--- src/rtl/l1_bus_pkg.sv ---
// -----------------------------------------------------------------------------
// l1_bus_pkg
// Shared constants for L1 interconnect device adapters.
//   L1_DATA_WIDTH      : default data bus width
//   L1_ADDR_DEV_WIDTH  : default device-local address width
//   L1_DEV_ADDR_WIDTH  : width of the peripheral-side address bus
// Response entries are packed as {ini_addr, rdata}: the initiator tag sits in
// the MSBs and the read data in the LSBs. l1_resp_t shows that layout for the
// default (single tag bit, 32-bit data) configuration.
// -----------------------------------------------------------------------------
package l1_bus_pkg;

    localparam int L1_DATA_WIDTH     = 32;
    localparam int L1_ADDR_DEV_WIDTH = 20;
    localparam int L1_DEV_ADDR_WIDTH = 32;

    typedef struct packed {
        logic [0:0]               ini_addr;
        logic [L1_DATA_WIDTH-1:0] rdata;
    } l1_resp_t;

    // Total width of one {ini_addr, rdata} response entry.
    function automatic int resp_entry_width(input int ini_w, input int data_w);
        return ini_w + data_w;
    endfunction

endpackage

--- src/rtl/l1_resp_fifo.sv ---
// -----------------------------------------------------------------------------
// l1_resp_fifo
// Small circular response buffer with occupancy count.
//   clk_i, rst_ni : clock, asynchronous active-low reset
//   push_i        : write wdata_i at the tail (caller guarantees not full,
//                   unless a pop happens in the same cycle)
//   pop_i         : drop the head entry (caller guarantees not empty)
//   rdata_o       : head entry, forced to zero while empty
//   full_o        : count == Depth
//   empty_o       : count == 0
//   count_o       : number of stored entries
// -----------------------------------------------------------------------------
module l1_resp_fifo #(
    parameter int Depth = 3,
    parameter int Width = 33
) (
    input  logic                       clk_i,
    input  logic                       rst_ni,
    input  logic                       push_i,
    input  logic [Width-1:0]           wdata_i,
    input  logic                       pop_i,
    output logic [Width-1:0]           rdata_o,
    output logic                       full_o,
    output logic                       empty_o,
    output logic [$clog2(Depth+1)-1:0] count_o
);

    localparam int CntW = $clog2(Depth + 1);
    localparam int PtrW = (Depth > 1) ? $clog2(Depth) : 1;

    logic [Width-1:0] mem_q [Depth];
    logic [Width-1:0] mem_d [Depth];
    logic [PtrW-1:0]  wr_ptr_q, wr_ptr_d;
    logic [PtrW-1:0]  rd_ptr_q, rd_ptr_d;
    logic [CntW-1:0]  count_q, count_d;

    // Pointers wrap modulo Depth, which need not be a power of two.
    function automatic logic [PtrW-1:0] ptr_inc(input logic [PtrW-1:0] p);
        return (p == PtrW'(Depth - 1)) ? '0 : p + PtrW'(1);
    endfunction

    always_comb begin
        mem_d    = mem_q;
        wr_ptr_d = wr_ptr_q;
        rd_ptr_d = rd_ptr_q;
        count_d  = count_q;
        if (push_i) begin
            mem_d[wr_ptr_q] = wdata_i;
            wr_ptr_d        = ptr_inc(wr_ptr_q);
        end
        if (pop_i) begin
            rd_ptr_d = ptr_inc(rd_ptr_q);
        end
        case ({push_i, pop_i})
            2'b10:   count_d = count_q + CntW'(1);
            2'b01:   count_d = count_q - CntW'(1);
            default: count_d = count_q;
        endcase
    end

    always_ff @(posedge clk_i or negedge rst_ni) begin
        if (!rst_ni) begin
            wr_ptr_q <= '0;
            rd_ptr_q <= '0;
            count_q  <= '0;
        end else begin
            wr_ptr_q <= wr_ptr_d;
            rd_ptr_q <= rd_ptr_d;
            count_q  <= count_d;
        end
    end

    // Storage needs no reset: nothing is visible until count_q says so.
    always_ff @(posedge clk_i) begin
        mem_q <= mem_d;
    end

    assign empty_o = (count_q == '0);
    assign full_o  = (count_q == CntW'(Depth));
    assign count_o = count_q;
    assign rdata_o = empty_o ? '0 : mem_q[rd_ptr_q];

endmodule

--- src/rtl/l1_device_adapter.sv ---
// -----------------------------------------------------------------------------
// l1_device_adapter
// Bridges an L1 interconnect target port to a simple single-cycle peripheral.
// Requests are forwarded combinationally; the peripheral answers exactly one
// cycle later and its answer is tagged and buffered in a response FIFO.
//   req_*   : interconnect request (valid/ready)
//   resp_*  : interconnect response (valid/ready), FIFO head
//   dev_*   : peripheral strobe interface
//   err_o   : sticky protocol error (spurious or missing dev_rvalid_i)
// Handshake: a transfer happens in a cycle where valid and ready are both 1;
// valid must not depend on ready, and req_ready_o depends on registered state
// only, never on resp_ready_i.
// -----------------------------------------------------------------------------
module l1_device_adapter
    import l1_bus_pkg::*;
#(
    parameter int DataWidth    = L1_DATA_WIDTH,
    parameter int AddrWidth    = L1_ADDR_DEV_WIDTH,
    parameter int NbrHostsLog2 = 1,
    parameter int RespDepth    = 3
) (
    input  logic                    clk_i,
    input  logic                    rst_ni,
    input  logic                    req_valid_i,
    output logic                    req_ready_o,
    input  logic [NbrHostsLog2-1:0] req_ini_addr_i,
    input  logic [AddrWidth-1:0]    req_tgt_addr_i,
    input  logic                    req_wen_i,
    input  logic [DataWidth-1:0]    req_wdata_i,
    input  logic [DataWidth/8-1:0]  req_be_i,
    output logic                    resp_valid_o,
    input  logic                    resp_ready_i,
    output logic [NbrHostsLog2-1:0] resp_ini_addr_o,
    output logic [DataWidth-1:0]    resp_rdata_o,
    output logic                    dev_req_o,
    output logic                    dev_we_o,
    output logic [DataWidth/8-1:0]  dev_be_o,
    output logic [31:0]             dev_addr_o,
    output logic [DataWidth-1:0]    dev_wdata_o,
    input  logic                    dev_rvalid_i,
    input  logic [DataWidth-1:0]    dev_rdata_i,
    output logic                    err_o
);

    localparam int CntW   = $clog2(RespDepth + 1);
    localparam int EntryW = resp_entry_width(NbrHostsLog2, DataWidth);

    logic                    inflight_q, inflight_d;
    logic [NbrHostsLog2-1:0] tag_q, tag_d;
    logic                    err_q, err_d;

    logic                    accept;
    logic [CntW:0]           occupancy;
    logic                    fifo_push, fifo_pop, fifo_full, fifo_empty;
    logic [CntW-1:0]         fifo_count;
    logic [DataWidth-1:0]    push_rdata;
    logic [EntryW-1:0]       fifo_wdata, fifo_rdata;

    // Buffered responses plus the one in flight must always fit, so a request
    // is only taken when its response is guaranteed a slot.
    assign occupancy   = {1'b0, fifo_count} + {{CntW{1'b0}}, inflight_q};
    assign req_ready_o = (occupancy < (CntW + 1)'(RespDepth));
    assign accept      = req_valid_i & req_ready_o;

    assign dev_req_o   = accept;
    assign dev_we_o    = req_wen_i;
    assign dev_be_o    = req_be_i;
    assign dev_addr_o  = 32'(req_tgt_addr_i);
    assign dev_wdata_o = req_wdata_i;

    always_comb begin
        inflight_d = accept;
        tag_d      = accept ? req_ini_addr_i : tag_q;
        // Spurious answer while idle, or no answer when one was due.
        err_d      = err_q | (dev_rvalid_i & ~inflight_q) | (inflight_q & ~dev_rvalid_i);
    end

    always_ff @(posedge clk_i or negedge rst_ni) begin
        if (!rst_ni) begin
            inflight_q <= 1'b0;
            tag_q      <= '0;
            err_q      <= 1'b0;
        end else begin
            inflight_q <= inflight_d;
            tag_q      <= tag_d;
            err_q      <= err_d;
        end
    end

    // An in-flight request always produces an entry; if the peripheral stays
    // silent the entry carries zero data so the initiator is not left hanging.
    assign push_rdata = dev_rvalid_i ? dev_rdata_i : '0;
    assign fifo_wdata = {tag_q, push_rdata};
    assign fifo_pop   = ~fifo_empty & resp_ready_i;
    assign fifo_push  = inflight_q & (~fifo_full | fifo_pop);

    l1_resp_fifo #(
        .Depth (RespDepth),
        .Width (EntryW)
    ) u_resp_fifo (
        .clk_i   (clk_i),
        .rst_ni  (rst_ni),
        .push_i  (fifo_push),
        .wdata_i (fifo_wdata),
        .pop_i   (fifo_pop),
        .rdata_o (fifo_rdata),
        .full_o  (fifo_full),
        .empty_o (fifo_empty),
        .count_o (fifo_count)
    );

    assign resp_valid_o                    = ~fifo_empty;
    assign {resp_ini_addr_o, resp_rdata_o} = fifo_rdata;
    assign err_o                           = err_q;

endmodule

--- config.mk ---
export PLATFORM = ihp-sg13g2
export DESIGN_NAME = l1_device_adapter
export DESIGN_NICKNAME = d
export VERILOG_FILES = /design/src/rtl/l1_bus_pkg.sv /design/src/rtl/l1_resp_fifo.sv /design/src/rtl/l1_device_adapter.sv
export SDC_FILE = /design/constraint.sdc
export NUM_CORES = 1
export LEC_CHECK = 0
export ABC_AREA = 1
export BUFFER_PORTS_ARGS = -buffer_cell sg13g2_buf_2
export CAP_MARGIN = 20
export CORE_ASPECT_RATIO = 0.5
export CORE_MARGIN = 20
export CORE_UTILIZATION = 46
export CTS_CLUSTER_DIAMETER = 40
export DETAILED_ROUTE_END_ITERATION = 6
export GPL_ROUTABILITY_DRIVEN = 0
export PLACE_DENSITY = 0.78
export SLEW_MARGIN = 10
export SYNTH_ARGS = -nofsm -noshare
export SYNTH_HDL_FRONTEND = slang
export SYNTH_SLANG_ARGS = --single-unit
--- constraint.sdc ---
create_clock -name clk_i -period 0.8 [get_ports clk_i]
set_input_delay 0.12 -clock clk_i [delete_from_list [all_inputs] [get_ports clk_i]]
set_output_delay 0.12 -clock clk_i [all_outputs]
set_load 0.02 [all_outputs]
==> results of run 1 <==
synthesized netlist by cell type:
| library cell | count |
|---|---|
| dfrbpq_1 | 108 |
| nand3_1 | 3 |
| nand2_1 | 176 |
| nand2_2 | 3 |
| buf_1 | 88 |
| tiehi | 1 |
| a21oi_1 | 34 |
| inv_2 | 1 |
| nor2_1 | 5 |
| buf_4 | 7 |
| nor2b_1 | 1 |
| a22oi_1 | 34 |
| nor2_2 | 5 |
| inv_1 | 11 |
| buf_2 | 5 |
| tielo | 1 |
| o21ai_1 | 104 |
| buf_8 | 6 |
| nand3b_1 | 1 |
| nand2b_1 | 1 |
worst min-delay path: cells and delay by family:
kind	cells	cell delay (ns)
compound gates	1	0.06
simple gates	1	0.06
buf+inv	1	0.06
logic make-up (layout without fill, tap and decap cells):
group           after synthesis  in the layout
other cells                   2            111
compound gates              172            172
simple gates                195            195
buf+inv                     118            244
flops                       108            108
metal layers:
metal   part of all wire  GRT usage  vias up
Metal5                 0          0        -
Metal2              0.55      0.253     2425
Metal1                 -          -     2350
Metal4             0.084    0.00591        0
Metal3              0.37      0.123      290
where the power goes:
part | switching [uW] | internal [uW] | total, uW
Combinational | 5470 | 7180 | 12700
Clock | 1670 | 3170 | 4830
Sequential | 1060 | 10600 | 11600
timing repair:
| item | in CTS | in global routing |
|---|---|---|
| setup buffers | 38 | 15 |
| endpoints found under the setup margin | 140 | 142 |
| hold buffers | 2 | 0 |
| pin swaps | 52 | 32 |
| gates resized for setup | 183 | 65 |
| endpoints found under the hold margin | 2 | 0 |
| gates cloned | 0 | 0 |
flip-flops by register name, indices dropped and copies added (netlist names):
signal	flops
err_o	1
inflight_q	1
u_resp_fifo.mem_q	99
u_resp_fifo.wr_ptr_q	2
tag_q	1
u_resp_fifo.rd_ptr_q	2
u_resp_fifo.count_o	2
worst min path at each step:
stage / slack [ns] / cells after the start / endpoint
global route: 0.01 / 3 / u_resp_fifo.mem_q[42]
finish: 0.03 / 3 / u_resp_fifo.mem_q[42]
CTS: 0.02 / 3 / u_resp_fifo.mem_q[42]
floorplan: 0.19 / 1 / u_resp_fifo.count_o[1]
global placement: 0.24 / 0 / dev_addr_o[14]
detailed placement: 0.24 / 0 / dev_addr_o[14]
cell type report:
cell class                 instances  area [um^2]  share of cell area
timing repair buffer             200         4470               0.298
inverter                          12         98.0             0.00653
clock inverter                     4         21.8             0.00145
sequential                       108         5300               0.353
tie                              111          806              0.0537
clock buffer                      28          829              0.0552
multi-input combinational        367         3490               0.232
per-stage QoR:
step / worst slack, ns / utilization / TNS (ns) / power, uW / hold WS [ns]
finish: -0.506 / 0.758 / -42.51 / 29100 / 0.0318
floorplan: -0.0517 / - / -4.21 / 15700 / 0.194
global route: -0.565 / 0.758 / -51.59 / 30100 / 0.0145
global placement: -0.176 / 0.574 / -10.66 / 18400 / 0.240
CTS: -0.430 / 0.729 / -35.61 / 27500 / 0.0165
detailed placement: -0.182 / 0.574 / -14.57 / 18700 / 0.240
==> impl_metrics.toml, run 1 <==
[final_layout]
n_fill_cell = 690
final_cells = 830
layout_commonest_cell = "nand2_1"
syn2layout_area_growth_pct = 60.0
diodes = 0
final_area_um2 = 15000
nets = 912
drive_gt1_frac = 0.365
final_cell_mix = "116 x nand2_1, 104 x o21ai_1, 103 x dfrbpq_1, 99 x tiehi, 73 x buf_8"

[drt]
first_pass_iters = 4
routedLengthmetal2_mm = 14.3
route.metal4.wl_mm = 2.19
wl_per_cell_um = 31.5
dr_wl_metal3_mm = 9.64
ant_nets = 0
drc = 0
drt_wl_total_mm = 26.1
viasPerCell = 6.10
vias = 5065
drt_iter0_drc = 493

[yosys]
synthDistinctLibCells = 20
synthMuxAreaShare = 0
synth_seq_cells = 108
yosysSeqAreaShare = 0.564
synthXorXnorAreaFrac = 0
synth_top_cell_area_share = 0.564
synth_area_leader_cell = "dfrbpq_1"
synth_cells = 595
syn_area_um2 = 9380
ys_warn_count = 1
synth_simple_gate_area_frac = 0.156
netlist_top_cells_area = "dfrbpq_1 56%, nand2_1 14%, o21ai_1 10%, buf_1 6.8%, a22oi_1 3.9%"
synth_compound_gate_area_share = 0.173
synth.avg_cell_area_um2 = 15.8
synth_comb_area_leader = "compound AO/OA/AOI/OAI gates"

[pwr]
ir_worst_vdd_mv = 27.7
leakagePower_uw = 0.492
p_per_area_nw_per_um2 = 1940

[sta]
final-setup-viol-count = 142
rsz0062_at_grt = "true"
max_freq_mhz = 766
hold_violations = 0
setup_ws_ns = -0.506
finalClockSkew_ns = 0.0119
finalCritPeriodShare = 1.63
tightestPinTransition_ns = 0.225
drv_fanout = 1
drv_slew = 0
post-route-min-period_ns = 1.31
maxSlewHeadroom = 0.910

[critical_path]
path_depth = 7
worst-path-buf-inv = 4
rrSetupSlack_ns = -0.33
cp-end-kind = "primary output"
path_cells = "inv_2 -> nor2_2 -> buf_8 -> buf_16 -> a22oi_1 -> a21oi_1 -> buf_2"
cp-start-kind = "flip-flop"
crit_fanout = 6
crit_arrival_ns = 1.19
rr_endpoint = "u_resp_fifo.mem_q[96]"
reg2reg_depth = 9
slowest_stage = "dfrbpq_2"
cp-startpoint = "u_resp_fifo.rd_ptr_q[0]"
cp.required_ns = 0.68
path_delay_family = "buffers and inverters"
r2r-start = "u_resp_fifo.count_o[0]"
worstSetupEndpoint = "resp_rdata_o[2]"
crit_type = "reg2out"
max_stage_delay_ns = 0.21

[clock_network]
worstSkewPairLatency_ns = 0.30
cts_max_level = 4
clkTransAtPathRegs_ns = 0.03
cts_root_buffer = "buf_8"
cts_made_buffers = 17
cts_tree = "built"
cts_buffer_depth = 2
cts_num_sinks = 108

[grt]
overflow = 0
grt_start_max_net_pins = 17
grt_pass1_wl_mm = 35.5
antenna_found_initial = 0
grt_pass1_vias = 4866
grt_use_total = 0.0914

[status]
status = "complete, but fails checks"
violations = "max-fanout violations, negative setup slack"

[flow_run]
cap_viol_max_count = 0

[floorplan]
core-area_um2 = 19800
ioPinCount = 201
fp.dieW_um = 242
num_rows = 26
die_h_um = 141
tapCellCount = 0
initial_utilization = 0.473
die_area_um2 = 34100

[place]
place_hpwl_mm = 14.5
io_buffer_count = 74
place_inst = 759
dpl-instance-area_um2 = 11400

[hold_path]
hold_path_class = "in2reg"
worstHoldStart = "dev_rdata_i[9]"
(Power assumes the default switching activity.)
==> inputs of run 2 (changes only) <==
--- a/config.mk
+++ b/config.mk
@@ -8,13 +8,15 @@
 export ABC_AREA = 1
 export BUFFER_PORTS_ARGS = -buffer_cell sg13g2_buf_2
 export CAP_MARGIN = 20
+export CELL_PAD_IN_SITES_DETAIL_PLACEMENT = 0
+export CELL_PAD_IN_SITES_GLOBAL_PLACEMENT = 1
 export CORE_ASPECT_RATIO = 0.5
 export CORE_MARGIN = 20
-export CORE_UTILIZATION = 46
+export CORE_UTILIZATION = 35
 export CTS_CLUSTER_DIAMETER = 40
 export DETAILED_ROUTE_END_ITERATION = 6
 export GPL_ROUTABILITY_DRIVEN = 0
-export PLACE_DENSITY = 0.78
+export PLACE_DENSITY_LB_ADDON = 0.1
 export SLEW_MARGIN = 10
 export SYNTH_ARGS = -nofsm -noshare
 export SYNTH_HDL_FRONTEND = slang
==> run 2 against run 1 <==
Against the previous run: the run still ends with max-fanout violations, negative setup slack unresolved; clock-buffer cell count unchanged; clock skew down 0.0066 ns; power down 6.3%; largest power group is now sequential cells.
==> impl_metrics.toml, run 2 (synthesized netlist as in run 1, its figures left out) <==
[floorplan]
tapCellCount = 0
die_h_um = 156
die_area_um2 = 42300
ioPinCount = 201
core-area_um2 = 25400
num_rows = 29
initial_utilization = 0.370
fp.dieW_um = 272

[pwr]
p_sw_uw = 7110
power_frac_clock = 0.176
combPwrFrac = 0.405
swShare = 0.260
ir_worst_vdd_mv = 51.9
leakagePower_uw = 0.820
sequentialPowerShare = 0.419
power_uw = 27300
p_per_area_nw_per_um2 = 1890
p_int_uw = 20200

[hold_path]
min_to = "u_resp_fifo.mem_q[59]"
hold_path_class = "in2reg"
worstHoldStart = "dev_rdata_i[26]"
holdPathStages = 3

[grt]
grt_use_total = 0.0613
antenna_found_initial = 0
grt_start_max_net_pins = 17
grt_pass1_vias = 4616
overflow = 0
grt_pass1_wl_mm = 30.2

[critical_path]
cp-start-kind = "flip-flop"
rr_endpoint = "u_resp_fifo.mem_q[20]"
path_cells = "inv_2 -> nor2_2 -> buf_8 -> buf_16 -> a22oi_1 -> a21oi_2 -> buf_8"
reg2reg_depth = 9
slowest_stage = "dfrbpq_2"
crit_fanout = 8
cp.required_ns = 0.68
r2r-start = "u_resp_fifo.count_o[0]"
cp-end-kind = "primary output"
max_stage_delay_ns = 0.21
crit_arrival_ns = 1.11
rrSetupSlack_ns = -0.27
crit_path_frequent_cell = "buf_8"
crit_type = "reg2out"
worst-path-buf-inv = 4
path_delay_family = "buffers and inverters"

[clock_network]
cts_root_buffer = "buf_8"
cts_made_buffers = 17
cts_buffer_depth = 2
cts_num_sinks = 108
cts_max_level = 4
worstSkewPairLatency_ns = 0.30
cts_tree = "built"
clkTransAtPathRegs_ns = 0.03

[sta]
hold_violations = 0
tightestPinTransition_ns = 0.172
final-setup-viol-count = 142
tns_ns = -36.92
drv_slew = 0
rsz0062_at_grt = "true"
drv_fanout = 1
post-route-min-period_ns = 1.23
finalCritPeriodShare = 1.53
max_freq_mhz = 815
maxSlewHeadroom = 0.932
setup_ws_ns = -0.428
finalClockSkew_ns = 0.00533

[final_layout]
final_area_um2 = 14400
fin_util = 0.569
layout_commonest_cell = "nand2_1"
regMostFlops = "u_resp_fifo.mem_q"
n_fill_cell = 1355
drive_gt1_frac = 0.333
largest_reg_flops = 99
nets = 910
diodes = 0
syn2layout_area_growth_pct = 53.9
final_cell_mix = "136 x nand2_1, 104 x o21ai_1, 103 x dfrbpq_1, 99 x tiehi, 63 x buf_2"

[drt]
wl_per_cell_um = 23.4
drt_iter0_drc = 161
drt_wl_total_mm = 19.3
drc = 0
ant_nets = 0
viasPerCell = 5.13
first_pass_iters = 4
vias = 4246

[status]
violations = "max-fanout violations, negative setup slack"
status = "complete, but fails checks"

[place]
io_buffer_count = 74
place_hpwl_mm = 14.5
pre_cts_ws_ns = -0.182
dpl-instance-area_um2 = 11400

[flow_run]
cap_viol_max_count = 0
==> run 2: worst max path at each step <==
stage                             from                     to  slack, ns  depth (start not counted)
2_1_floorplan   u_resp_fifo.count_o[0]  u_resp_fifo.mem_q[69]      -0.05                          7
3_3_place_gp   u_resp_fifo.rd_ptr_q[1]       resp_rdata_o[10]      -0.15                          6
3_5_place_dp   u_resp_fifo.rd_ptr_q[1]       resp_rdata_o[16]      -0.18                          7
4_1_cts        u_resp_fifo.rd_ptr_q[0]       resp_rdata_o[13]      -0.46                          6
5_1_grt        u_resp_fifo.rd_ptr_q[0]       resp_rdata_o[13]      -0.52                          7
6_report       u_resp_fifo.rd_ptr_q[0]       resp_rdata_o[13]      -0.43                          7
==> run 2: layer usage <==
metal	vias to the layer above	part of all wire	wire, um	global-route usage
Metal5	-	0	0	0
Metal4	0	0.0038	73	0.000730
Metal3	26	0.43	8350	0.101
Metal2	1877	0.56	10900	0.149
Metal1	2343	-	-	-
==> run 2: power by group through the flow <==
stage | combinational [uW] | clock, uW | sequential, uW
finish | 11100 | 4790 | 11400
floorplan | 4480 | 0 | 11200
CTS | 10400 | 4900 | 11400
detailed placement | 7410 | 0 | 11400
global placement | 7370 | 0 | 11400
global route | 11900 | 5070 | 11600
==> run 2: area by class of cell <==
cell class,count,area (um^2),area share
Clock buffer,28,829,0.0574
Clock inverter,4,21.8,0.00151
Inverter,12,88.9,0.00616
Multi-Input combinational cell,367,3420,0.237
Sequential cell,108,5300,0.367
Tie cell,111,806,0.0558
Timing Repair Buffer,198,3970,0.275
==> run 2: through the flow <==
step           std cells  hold slack, ns
2_1_floorplan        704           0.194
3_3_place_gp         762           0.240
3_5_place_dp         762           0.240
4_1_cts              821          0.0209
5_1_grt              828          0.0257
6_report             828          0.0391
==> run 2: worst register-to-register path, stage delays in order, from the launching register on <==
cell      delay, ns
dfrbpq_2       0.19
buf_2          0.08
nand2_2        0.04
nor2_2         0.03
nor2_2         0.13
nand2_2        0.11
buf_8          0.11
buf_16         0.09
buf_16         0.08
o21ai_1        0.09
==> run 2: timing repair <==
item                                   in CTS  in global routing
setup buffers                              28                 20
hold buffers                                1                  0
resized for setup                         140                 44
endpoints found under the hold margin       1                  0
setup endpoints to repair                 141                143
pin swaps                                  36                 32
